`src/rtl/sr_flip_flop_pkg.sv`:
```
// sr_pkg: policy codes for resolving S=R=1 and the per-bit resolver.
package sr_pkg;
  localparam int INV_HOLD = 0;
  localparam int INV_CLR  = 1;
  localparam int INV_SET  = 2;
  localparam int INV_TOG  = 3;
  // Unknown policy codes fall back to hold.
  function automatic logic resolve(int mode, logic q);
    return mode == INV_CLR ? 1'b0 : mode == INV_SET ? 1'b1 : mode == INV_TOG ? ~q : q;
  endfunction
endpackage

```
`src/rtl/sr_flip_flop_if.sv`:
```
// sr_flip_flop_if: request and status bundle of the SR flip-flop bank.
interface sr_flip_flop_if #(parameter int WIDTH = 1, parameter int CNT_W = 8);
  logic [WIDTH-1:0] S;
  logic [WIDTH-1:0] R;
  logic             clr_cnt;
  logic [WIDTH-1:0] q;
  logic [WIDTH-1:0] qn;
  logic             invalid;
  logic [CNT_W-1:0] invalid_cnt;
  modport master (output S, R, clr_cnt, input q, qn, invalid, invalid_cnt);
  modport slave  (input S, R, clr_cnt, output q, qn, invalid, invalid_cnt);
endinterface

```
`src/rtl/sr_flip_flop_cell.sv`:
```
// sr_cell: single-bit clocked SR register with async reset and S=R=1 policy.
module sr_cell
  import sr_pkg::*;
#(
  parameter int   INVALID_MODE = INV_HOLD,
  parameter logic RESET_VAL    = 1'b0
) (
  input  logic clk,
  input  logic rst,
  input  logic s,
  input  logic r,
  output logic q
);
  logic d;
  always_comb d = s && r ? resolve(INVALID_MODE, q) : s ? 1'b1 : r ? 1'b0 : q;
  always_ff @(posedge clk or posedge rst)
    if (rst) q <= RESET_VAL;
    else q <= d;
endmodule

```
`src/rtl/sr_flip_flop.sv`:
```
// sr_flip_flop: WIDTH independent SR cells plus invalid flag and saturating invalid counter.
module sr_flip_flop
  import sr_pkg::*;
#(
  parameter int               WIDTH        = 1,
  parameter logic [WIDTH-1:0] RESET_VAL    = '0,
  parameter int               INVALID_MODE = INV_HOLD,
  parameter int               CNT_W        = 8
) (
  input logic           clk,
  input logic           rst,
  sr_flip_flop_if.slave bus
);
  logic [WIDTH-1:0] q_r;
  logic             any_inv;
  logic             inv_r;
  logic [CNT_W-1:0] cnt_r;
  for (genvar i = 0; i < WIDTH; i++) begin : g_cell
    sr_cell #(.INVALID_MODE(INVALID_MODE), .RESET_VAL(RESET_VAL[i])) u_cell (
      .clk(clk),
      .rst(rst),
      .s  (bus.S[i]),
      .r  (bus.R[i]),
      .q  (q_r[i])
    );
  end
  assign any_inv = |(bus.S & bus.R);
  // Clear beats a simultaneous increment; the count sticks at all-ones.
  always_ff @(posedge clk or posedge rst)
    if (rst) begin
      inv_r <= 1'b0;
      cnt_r <= '0;
    end else begin
      inv_r <= any_inv;
      cnt_r <= bus.clr_cnt ? '0 : (any_inv && cnt_r != '1) ? cnt_r + 1'b1 : cnt_r;
    end
  assign bus.q           = q_r;
  assign bus.qn          = ~q_r;
  assign bus.invalid     = inv_r;
  assign bus.invalid_cnt = cnt_r;
endmodule

```
`src/flat_wrapper.sv`:
```
// flat-port wrapper written by rule: the top's interface ports become plain ports
module sr_flip_flop_flat import sr_pkg::*;
#(
  parameter int               WIDTH        = 1,
  parameter logic [WIDTH-1:0] RESET_VAL    = '0,
  parameter int               INVALID_MODE = INV_HOLD,
  parameter int               CNT_W        = 8
)
  (clk, rst, bus_S, bus_R, bus_clr_cnt, bus_q, bus_qn, bus_invalid, bus_invalid_cnt);
  sr_flip_flop_if #(.WIDTH(WIDTH), .CNT_W(CNT_W)) bus_i ();
  input logic clk;
  input logic rst;
  input wire logic [$bits(bus_i.S)-1:0] bus_S;
  input wire logic [$bits(bus_i.R)-1:0] bus_R;
  input wire logic [$bits(bus_i.clr_cnt)-1:0] bus_clr_cnt;
  output wire logic [$bits(bus_i.q)-1:0] bus_q;
  output wire logic [$bits(bus_i.qn)-1:0] bus_qn;
  output wire logic [$bits(bus_i.invalid)-1:0] bus_invalid;
  output wire logic [$bits(bus_i.invalid_cnt)-1:0] bus_invalid_cnt;
  assign bus_i.S = bus_S;
  assign bus_i.R = bus_R;
  assign bus_i.clr_cnt = bus_clr_cnt;
  assign bus_q = bus_i.q;
  assign bus_qn = bus_i.qn;
  assign bus_invalid = bus_i.invalid;
  assign bus_invalid_cnt = bus_i.invalid_cnt;
  sr_flip_flop #(.WIDTH(WIDTH), .RESET_VAL(RESET_VAL), .INVALID_MODE(INVALID_MODE), .CNT_W(CNT_W)) u_core (.clk(clk), .rst(rst), .bus(bus_i));
endmodule
```
`config.mk`:
```
export PLATFORM = ihp-sg13g2
export DESIGN_NAME = sr_flip_flop_flat
export DESIGN_NICKNAME = d
export VERILOG_FILES = /design/src/rtl/sr_flip_flop_pkg.sv /design/src/rtl/sr_flip_flop_if.sv /design/src/rtl/sr_flip_flop_cell.sv /design/src/rtl/sr_flip_flop.sv /design/src/flat_wrapper.sv
export SDC_FILE = /design/constraint.sdc
export NUM_CORES = 1
export LEC_CHECK = 0
export BUFFER_PORTS_ARGS = -buffer_cell sg13g2_buf_2
export CAP_MARGIN = 40
export CORE_AREA = 18 18 81 84
export DETAILED_ROUTE_END_ITERATION = 8
export DIE_AREA = 0 0 99 102
export PLACE_DENSITY_LB_ADDON = 0.05
export SLEW_MARGIN = 20
export SYNTH_ARGS = -nofsm -noshare
export SYNTH_HDL_FRONTEND = slang
export SYNTH_SLANG_ARGS = --single-unit
```
`constraint.sdc`:
```
create_clock -name clk -period 0.9 [get_ports clk]
set_input_delay 0.045 -clock clk [delete_from_list [all_inputs] [get_ports clk]]
set_output_delay 0.045 -clock clk [all_outputs]
set_load 0.1 [all_outputs]
```
==> flow_metrics.py, run 1 <==
metrics = {
    "status": {
        "status": "finished, final reports clean",
    },
    "finish": {
        "final_util": 0.271,
        "drive_gt1_frac": 0.417,
        "n_antenna_cell": 0,
        "final_cell_mix": "buf_2, a21oi_1, dfrbpq_2",
        "syn_to_final_growth_pct": 20.5,
        "fill_cells": 286,
        "fin_area_sq_um": 1090,
        "layoutNonFillerInstCount": 72,
        "nets": 78,
        "final_common_cell": "buf_2",
    },
    "placed_design": {
        "post_dp_cell_area_sq_um": 1050,
        "finalWeightedCongestion": 0.475,
        "hpwl_um": 1460,
        "numPortBuffers": 15,
        "dp.cells": 68,
    },
    "setup_path": {
        "worst-path-max-fanout": 8,
        "critPathArrivalTime_ns": 0.89,
        "crit_type": "reg2reg",
        "crit_path_start_kind": "flip-flop",
        "end_kind": "flip-flop",
        "required_ns": 0.95,
    },
    "grt": {
        "grt_pass1_vias": 456,
        "grt_start_max_net_pins": 9,
        "grt_first_pass_wirelength_um": 2950,
        "grt.total_usage": 0.0275,
        "grt_overflow": 0,
        "antenna_found_initial": 0,
    },
    "power": {
        "irDropWorstVdd_mv": 3.97,
        "power_density_nw_per_um2": 818,
        "leakage_nw": 185,
    },
    "sta": {
        "rsz0062_at_grt": "false",
        "setup_violations": 0,
        "hold_ws_ns": 0.0717,
        "timing_hold_violations_final": 0,
        "fin_crit_ns": 0.839,
        "fin_worst_skew_ns": 0.00165,
        "tns_ns": 0,
        "slew_viol_final": 0,
        "maxSlewHeadroom": 0.914,
        "fin_crit_sh": 0.932,
        "tightest_slew_ns": 0.216,
        "fmax_ghz": 1.19,
        "drv_fanout": 0,
    },
    "worst_hold_path": {
        "min_path_type": "in2reg",
    },
    "die": {
        "die_h_um": 102,
        "initial_utilization": 0.225,
        "coreArea_sq_um": 4010,
        "dieArea_sq_um": 10100,
        "num_io_pins": 16,
        "fp.dieW_um": 99,
        "rows": 17,
        "nWellTaps": 0,
    },
    "clocking": {
        "numCtsBuffers": 3,
        "clkSinkCount": 10,
        "hold_buffers": 0,
        "cts_setup_buffers": 0,
        "tritoncts": "done",
        "insertion_delay_ns": 0.16,
        "clk_pin_slew_ns": 0.06,
        "root_buffer": "buf_2",
        "clock_path_buffers": 2,
        "htree_levels": 1,
    },
    "routing": {
        "drc": 0,
        "drtAntennaViolNets": 0,
        "via_per_inst": 6.01,
        "routed.top_layer": "Metal4",
        "dr_wl_metal3_um": 866,
        "wl_per_cell_um": 25.3,
        "vias": 433,
        "drt_first_pass_iters": 2,
        "dr_wl_metal4_um": 3,
        "wl_metal2_um": 950,
        "drt_iter0_drc": 31,
        "routed_wl_um": 1820,
    },
    "run": {
        "max_cap_violations": 0,
    },
    "yosys": {
        "seq_area_frac_synth": 0.542,
        "postSynthAreaPerCell_sq_um": 17.4,
        "ys_ff_latch": 10,
        "synth_cell_types": 16,
        "synth_area_sq_um": 904,
        "ys_warn_count": 1,
        "syn_inst": 52,
        "synth_nets": 57,
    },
}
==> stage by stage <==
stage          total power [mW]  setup slack (ns)
2_1_floorplan             0.702           -0.0897
3_3_place_gp              0.733            0.0606
3_5_place_dp              0.732            0.0301
4_1_cts                   0.902            0.0100
5_1_grt                   0.921           0.00987
6_report                  0.890            0.0613
==> layer usage <==
| metal | track usage | up-vias |
|---|---|---|
| Metal4 | 0 | 0 |
| Metal1 | - | 234 |
| Metal5 | 0 | - |
| Metal2 | 0.0705 | 195 |
| Metal3 | 0.0424 | 4 |
==> cell families after synthesis <==
family	share of synthesized area
and+or+nand+nor	0.255
AOI/OAI and AO/OA	0.120
DFF	0.542
buffers and inverters	0.0622
muxes	0.0201
==> sequential cells by signal (all words and copies together), names as in the netlist <==
name	cells
u_core.bus.invalid	1
u_core.bus.invalid_cnt	8
u_core.g_cell.u_cell.q	1
==> final cells by class <==
class	instances	area, sq um	share of cell area
Clock buffer	4	34.5	0.0317
Timing Repair Buffer	17	152	0.140
Multi-Input combinational cell	35	359	0.330
Inverter	6	38.1	0.0350
Sequential cell	10	504	0.463
==> path summary, 6_finish.rpt <==
path / startpoint / endpoint / slack, ns / cells past startpoint
worst max-delay path: u_core.bus.invalid_cnt[1] / u_core.bus.invalid_cnt[5] / 0.06 / 3
worst min-delay path: bus_clr_cnt / u_core.bus.invalid_cnt[7] / 0.07 / 2
worst max register to register: u_core.bus.invalid_cnt[1] / u_core.bus.invalid_cnt[5] / 0.06 / 3
worst min register to register: u_core.bus.invalid_cnt[2] / u_core.bus.invalid_cnt[2] / 0.32 / 1
max in group asynchronous: rst / u_core.bus.invalid_cnt[3] / 0.58 / 3
min in group asynchronous: rst / u_core.g_cell[0].u_cell.q / 0.12 / 2
==> report_power, final <==
part | internal, mW | switching, mW
sequential | 0.611 | 0.00472
combinational | 0.0224 | 0.0821
clock | 0.0787 | 0.0911
total | 0.712 | 0.178
==> cell usage after synthesis <==
| master | instances | share of area |
|---|---|---|
| inv_1 | 6 | 0.036 |
| buf_8 | 1 | 0.026 |
| and2_2 | 1 | 0.012 |
| nand2b_1 | 1 | 0.010 |
| nor3_1 | 4 | 0.040 |
| a21oi_1 | 9 | 0.090 |
| and4_1 | 5 | 0.080 |
| nand2_1 | 1 | 0.0080 |
| o21ai_1 | 3 | 0.030 |
| nor4_1 | 1 | 0.012 |
| nor2b_1 | 2 | 0.020 |
| nand4_1 | 1 | 0.012 |
| mux2_1 | 1 | 0.020 |
| nand3_1 | 4 | 0.040 |
| dfrbpq_1 | 10 | 0.54 |
| and2_1 | 2 | 0.020 |
==> what timing repair did <==
| item | in CTS | in global routing |
|---|---|---|
| resized for setup | 0 | 1 |
| endpoints found under the setup margin | 0 | 2 |
| endpoints found under the hold margin | 0 | 0 |
==> worst max-delay path, stage by stage (launching register included) <==
cell and delay [ns]:
dfrbpq_2 0.21, and4_2 0.23, nand3_1 0.13, mux2_1 0.15
Note: power is estimated with default switching activity, not from simulation.
==> inputs of run 2 (changes only) <==
- clock period: 0.9 -> 1.1 ns (I/O delays scaled with it)
==> flow_metrics.py, run 2 (same netlist as run 1, synthesis figures left out) <==
metrics = {
    "setup_path": {
        "r2r_start": "u_core.bus.invalid_cnt[1]",
        "worst-path-max-fanout": 8,
        "critPathArrivalTime_ns": 0.93,
        "crit_type": "reg2reg",
        "cp-startpoint": "u_core.bus.invalid_cnt[1]",
        "rrSetupSlack_ns": 0.22,
        "end_kind": "flip-flop",
        "crit_path_start_kind": "flip-flop",
        "r2r_cells": 3,
        "required_ns": 1.15,
        "timing.rr.end": "u_core.bus.invalid_cnt[5]",
    },
    "grt": {
        "grt_first_pass_wirelength_um": 3000,
        "grt_overflow": 0,
        "antenna_found_initial": 0,
        "grt.total_usage": 0.0275,
        "grt_pass1_vias": 479,
        "grt_start_max_net_pins": 9,
    },
    "die": {
        "num_io_pins": 16,
        "nWellTaps": 0,
        "dieArea_sq_um": 10100,
        "die_h_um": 102,
        "rows": 17,
        "coreArea_sq_um": 4010,
        "fp.dieW_um": 99,
        "initial_utilization": 0.225,
    },
    "sta": {
        "fin_crit_sh": 0.804,
        "setup_ws_ns": 0.215,
        "slew_viol_final": 0,
        "rsz0062_at_grt": "false",
        "setup_violations": 0,
        "timing_hold_violations_final": 0,
        "hold_ws_ns": 0.0786,
        "maxSlewHeadroom": 0.910,
        "fin_crit_ns": 0.885,
        "drv_fanout": 0,
        "tightest_slew_ns": 0.226,
        "tns_ns": 0,
        "fin_worst_skew_ns": 0.00130,
        "fmax_ghz": 1.13,
    },
    "clocking": {
        "clk_pin_slew_ns": 0.06,
        "root_buffer": "buf_2",
        "cts_resized": 0,
        "clock_path_buffers": 2,
        "insertion_delay_ns": 0.16,
        "tritoncts": "done",
        "cts_setup_buffers": 0,
        "hold_buffers": 0,
        "numCtsBuffers": 3,
        "clkSinkCount": 10,
        "htree_levels": 1,
    },
    "power": {
        "internal_power_uw": 580,
        "power_density_nw_per_um2": 681,
        "p_sw_uw": 144,
        "irDropWorstVdd_mv": 2.98,
        "clock_power_share": 0.190,
        "netSwitchingFraction": 0.199,
        "seq_power_share": 0.695,
        "leakage_nw": 184,
        "combPwrFrac": 0.115,
    },
    "placed_design": {
        "dp.cells": 67,
        "preCtsSetupSlack_ns": 0.246,
        "hpwl_um": 1460,
        "post_dp_cell_area_sq_um": 1030,
        "finalWeightedCongestion": 0.477,
        "numPortBuffers": 15,
    },
    "finish": {
        "multi_input_area_sq_um": 357,
        "syn_to_final_growth_pct": 17.7,
        "final_common_cell": "buf_2",
        "nets": 77,
        "layoutNonFillerInstCount": 71,
        "largest_reg_flops": 8,
        "regArea_sq_um": 494,
        "fill_cells": 291,
        "n_antenna_cell": 0,
        "fin_area_sq_um": 1060,
        "final_cell_mix": "buf_2, a21oi_1, dfrbpq_1",
        "drive_gt1_frac": 0.310,
    },
    "routing": {
        "dr_wl_metal4_um": 6,
        "dr_wl_metal3_um": 893,
        "wl_metal2_um": 912,
        "wl_per_cell_um": 25.5,
        "vias": 437,
        "routed_wl_um": 1810,
        "drt_first_pass_iters": 4,
        "drc": 0,
        "drtAntennaViolNets": 0,
        "via_per_inst": 6.15,
        "drt_iter0_drc": 6,
    },
    "status": {
        "status": "finished, final reports clean",
    },
    "worst_hold_path": {
        "whs_path_depth": 2,
        "worstHoldStart": "bus_clr_cnt",
        "min_path_type": "in2reg",
        "hold_end": "u_core.bus.invalid_cnt[7]",
    },
    "run": {
        "max_cap_violations": 0,
    },
}
-- run 2: cell types whose count changed in the layout (fill, tap and decap cells not counted) --
| cell | before | now |
|---|---|---|
| inv_4 | 1 | 0 |
| buf_2 | 19 | 18 |
| inv_2 | 0 | 1 |
| and4_2 | 1 | 0 |
| dfrbpq_1 | 2 | 8 |
| and4_1 | 4 | 5 |
| dfrbpq_2 | 8 | 2 |
-- run 2: worst max-delay path: stages (launching register included) --
cell	delay, ns
dfrbpq_2	0.22
and4_1	0.28
nand3_1	0.13
mux2_1	0.14
-- run 2: per-stage QoR --
step                       util  power, mW
after detailed placement  0.257      0.596
after global placement    0.257      0.597
after floorplan               -      0.571
after global routing      0.265      0.755
after CTS                 0.265      0.734
final                     0.265      0.724
-- run 2: worst max path at each step --
stage / end / slack [ns] / cells past startpoint
2_1_floorplan: u_core.bus.invalid_cnt[5] / 0.02 / 3
3_3_place_gp: u_core.bus.invalid_cnt[5] / 0.25 / 3
3_5_place_dp: u_core.bus.invalid_cnt[5] / 0.25 / 3
4_1_cts: u_core.bus.invalid_cnt[5] / 0.22 / 3
5_1_grt: u_core.bus.invalid_cnt[5] / 0.16 / 3
6_report: u_core.bus.invalid_cnt[5] / 0.22 / 3
-- run 2: layer usage --
layer | GRT usage | up-vias | share of wire
Metal1 | - | 233 | -
Metal3 | 0.0453 | 4 | 0.49
Metal2 | 0.0668 | 200 | 0.50
Metal4 | 0 | 0 | 0.0033
Metal5 | 0 | - | 0
-- run 2: power groups by stage --
stage	combinational (mW)	clock, mW	sequential, mW
2_1_floorplan	0.0271	0	0.544
3_3_place_gp	0.0851	0	0.511
3_5_place_dp	0.0844	0	0.511
4_1_cts	0.0846	0.147	0.502
5_1_grt	0.0882	0.165	0.502
6_report	0.0830	0.137	0.503
-- run 2: final cells by class --
| class | instances | area share |
|---|---|---|
| Clock buffer | 4 | 0.0324 |
| Multi-Input combinational cell | 35 | 0.336 |
| Timing Repair Buffer | 16 | 0.135 |
| Sequential cell | 10 | 0.464 |
| Inverter | 6 | 0.0324 |
==> inputs of run 3 (changes only) <==
- ABC_AREA: not set -> 1
- clock period: 1.1 -> 0.8 ns (I/O delays scaled with it)
==> flow_metrics.py, run 3 <==
metrics = {
    "status": {
        "status": "finished, violations left",
        "failed_checks": "setup timing",
    },
    "setup_path": {
        "worst-path-max-fanout": 8,
        "cp-startpoint": "u_core.bus.invalid_cnt[1]",
        "crit_path_start_kind": "flip-flop",
        "r2r_start": "u_core.bus.invalid_cnt[1]",
        "crit_type": "reg2reg",
        "end_kind": "flip-flop",
        "critPathArrivalTime_ns": 1.03,
        "required_ns": 0.86,
    },
    "power": {
        "leakage_nw": 171,
        "irDropWorstVdd_mv": 4.11,
        "power_density_nw_per_um2": 782,
    },
    "yosys": {
        "seq_area_frac_synth": 0.518,
        "synth_top_cell_area_share": 0.518,
        "synthTopCellsByArea": "dfrbpq_1, nand2_1, nand3_1, nand4_1, inv_1",
        "syn_inst": 64,
        "ys_ff_latch": 10,
        "synth_cell_types": 13,
        "synth_nets": 69,
        "postSynthAreaPerCell_sq_um": 14.8,
        "yosysMostFrequentCell": "nand2_1",
        "ys_top_cells_by_count": "nand2_1, dfrbpq_1, inv_1, nand3_1, nor2_1",
        "synth_area_sq_um": 945,
        "ys_warn_count": 1,
        "synth_flop_cell": "dfrbpq_1",
        "yosysTopAreaCell": "dfrbpq_1",
    },
    "sta": {
        "slew_viol_final": 0,
        "setup_violations": 8,
        "timing_hold_violations_final": 0,
        "tightest_slew_ns": 0.215,
        "fin_crit_sh": 1.21,
        "rsz0062_at_grt": "true",
        "fmax_ghz": 1.03,
        "fin_worst_skew_ns": 0.00435,
        "fin_crit_ns": 0.968,
        "setup_ws_ns": -0.168,
        "drv_fanout": 0,
        "maxSlewHeadroom": 0.914,
    },
    "die": {
        "dieArea_sq_um": 10100,
        "coreArea_sq_um": 4010,
        "num_io_pins": 16,
        "rows": 17,
        "die_h_um": 102,
        "initial_utilization": 0.236,
        "nWellTaps": 0,
        "fp.dieW_um": 99,
    },
    "grt": {
        "grt_start_max_net_pins": 9,
        "grt-busiest-layer": "Metal2",
        "antenna_found_initial": 0,
        "grt_pass1_vias": 576,
        "grt.total_usage": 0.0323,
        "grt_overflow": 0,
        "grt_first_pass_wirelength_um": 3380,
        "use_metal4": 0,
        "use_metal2": 0.0776,
        "metal3_usage": 0.0539,
    },
    "finish": {
        "syn_to_final_growth_pct": 40.5,
        "largest_reg_flops": 8,
        "final_cell_mix": "buf_2, buf_1, nand2_1",
        "fin_area_sq_um": 1330,
        "final_common_cell": "buf_2",
        "nets": 105,
        "drive_gt1_frac": 0.323,
        "n_antenna_cell": 0,
    },
    "placed_design": {
        "numPortBuffers": 15,
        "hpwl_um": 1680,
        "post_dp_cell_area_sq_um": 1240,
        "finalWeightedCongestion": 0.489,
        "preCtsSetupSlack_ns": -0.167,
    },
    "clocking": {
        "clock_path_buffers": 2,
        "clkSinkCount": 10,
        "numCtsBuffers": 3,
        "htree_levels": 1,
        "clk_pin_slew_ns": 0.06,
        "cts_setup_buffers": 0,
        "tritoncts": "done",
        "insertion_delay_ns": 0.17,
        "root_buffer": "buf_2",
    },
    "routing": {
        "drt_iter0_drc": 54,
        "via_per_inst": 5.30,
        "wl_per_cell_um": 20.4,
        "dr_wl_metal4_um": 12,
        "dr_wl_metal3_um": 981,
        "routed_wl_um": 2020,
        "drtAntennaViolNets": 0,
        "drt_first_pass_iters": 3,
        "vias": 525,
        "wl_metal2_um": 1030,
        "drc": 0,
    },
    "run": {
        "max_cap_violations": 0,
    },
    "worst_hold_path": {
        "worstHoldStart": "bus_clr_cnt",
        "min_path_type": "in2reg",
    },
}
==> run 3: metrics by stage <==
stage	TNS, ns	hold WS, ns	cells	power (mW)	utilization
finish	-1.14	0.0302	99	1.04	0.331
global route	-2.27	0.0277	99	1.08	0.331
CTS	-1.33	0.000241	98	1.04	0.317
detailed placement	-1.15	0.197	94	0.847	0.309
global placement	-0.878	0.187	94	0.848	0.309
floorplan	-3.70	0.0959	64	0.800	-
==> run 3: where the power goes <==
part / internal (mW) / total, mW / switching, mW
combinational: 0.0412 / 0.145 / 0.104
clock: 0.0887 / 0.200 / 0.111
sequential: 0.688 / 0.694 / 0.00636
total: 0.818 / 1.04 / 0.221
==> run 3: routing by layer <==
metal / vias to the layer above / share of wire
Metal2: 226 / 0.51
Metal1: 295 / -
Metal4: 0 / 0.0059
Metal3: 4 / 0.49
Metal5: - / 0
==> run 3: logic make-up (layout without fill, tap and decap cells) <==
group / after synthesis / after routing / synth area share
xor+xnor: 2 / 2 / 0.0307
buf+inv: 9 / 44 / 0.0537
compound gates: 4 / 4 / 0.0384
flops: 10 / 10 / 0.518
simple gates: 39 / 39 / 0.359
==> run 3: what timing repair did <==
item | CTS | global route
hold endpoints to repair | 0 | 1
hold buffers | 0 | 1
gates cloned | 0 | 0
endpoints found under the setup margin | 8 | 12
resized for setup | 0 | 8
==> run 3: layout make-up <==
cell class,instances,area [sq um]
clock buffers,4,34.5
fillers,279,2680
flip-flops and latches,10,499
repair buffers,32,334
inverters,8,49.0
multi-input cells,45,412
==> run 3: critical path: stages, from the launching register on <==
cell and delay [ns]:
dfrbpq_2 0.20, nand3_1 0.11, nor3_2 0.10, nand4_1 0.15
nand2_2 0.12, nand2_2 0.09, nand2_1 0.05, nand2_1 0.04
==> run 3: worst paths after layout <==
check | end | slack [ns] | depth (start not counted)
max in group asynchronous | u_core.bus.invalid_cnt[4] | 0.48 | 3
worst max register to register | u_core.bus.invalid_cnt[2] | -0.17 | 7
worst min-delay path | u_core.bus.invalid_cnt[7] | 0.03 | 2
worst max-delay path | u_core.bus.invalid_cnt[2] | -0.17 | 7
worst min register to register | u_core.g_cell[0].u_cell.q | 0.36 | 2
min in group asynchronous | u_core.bus.invalid_cnt[5] | 0.20 | 2
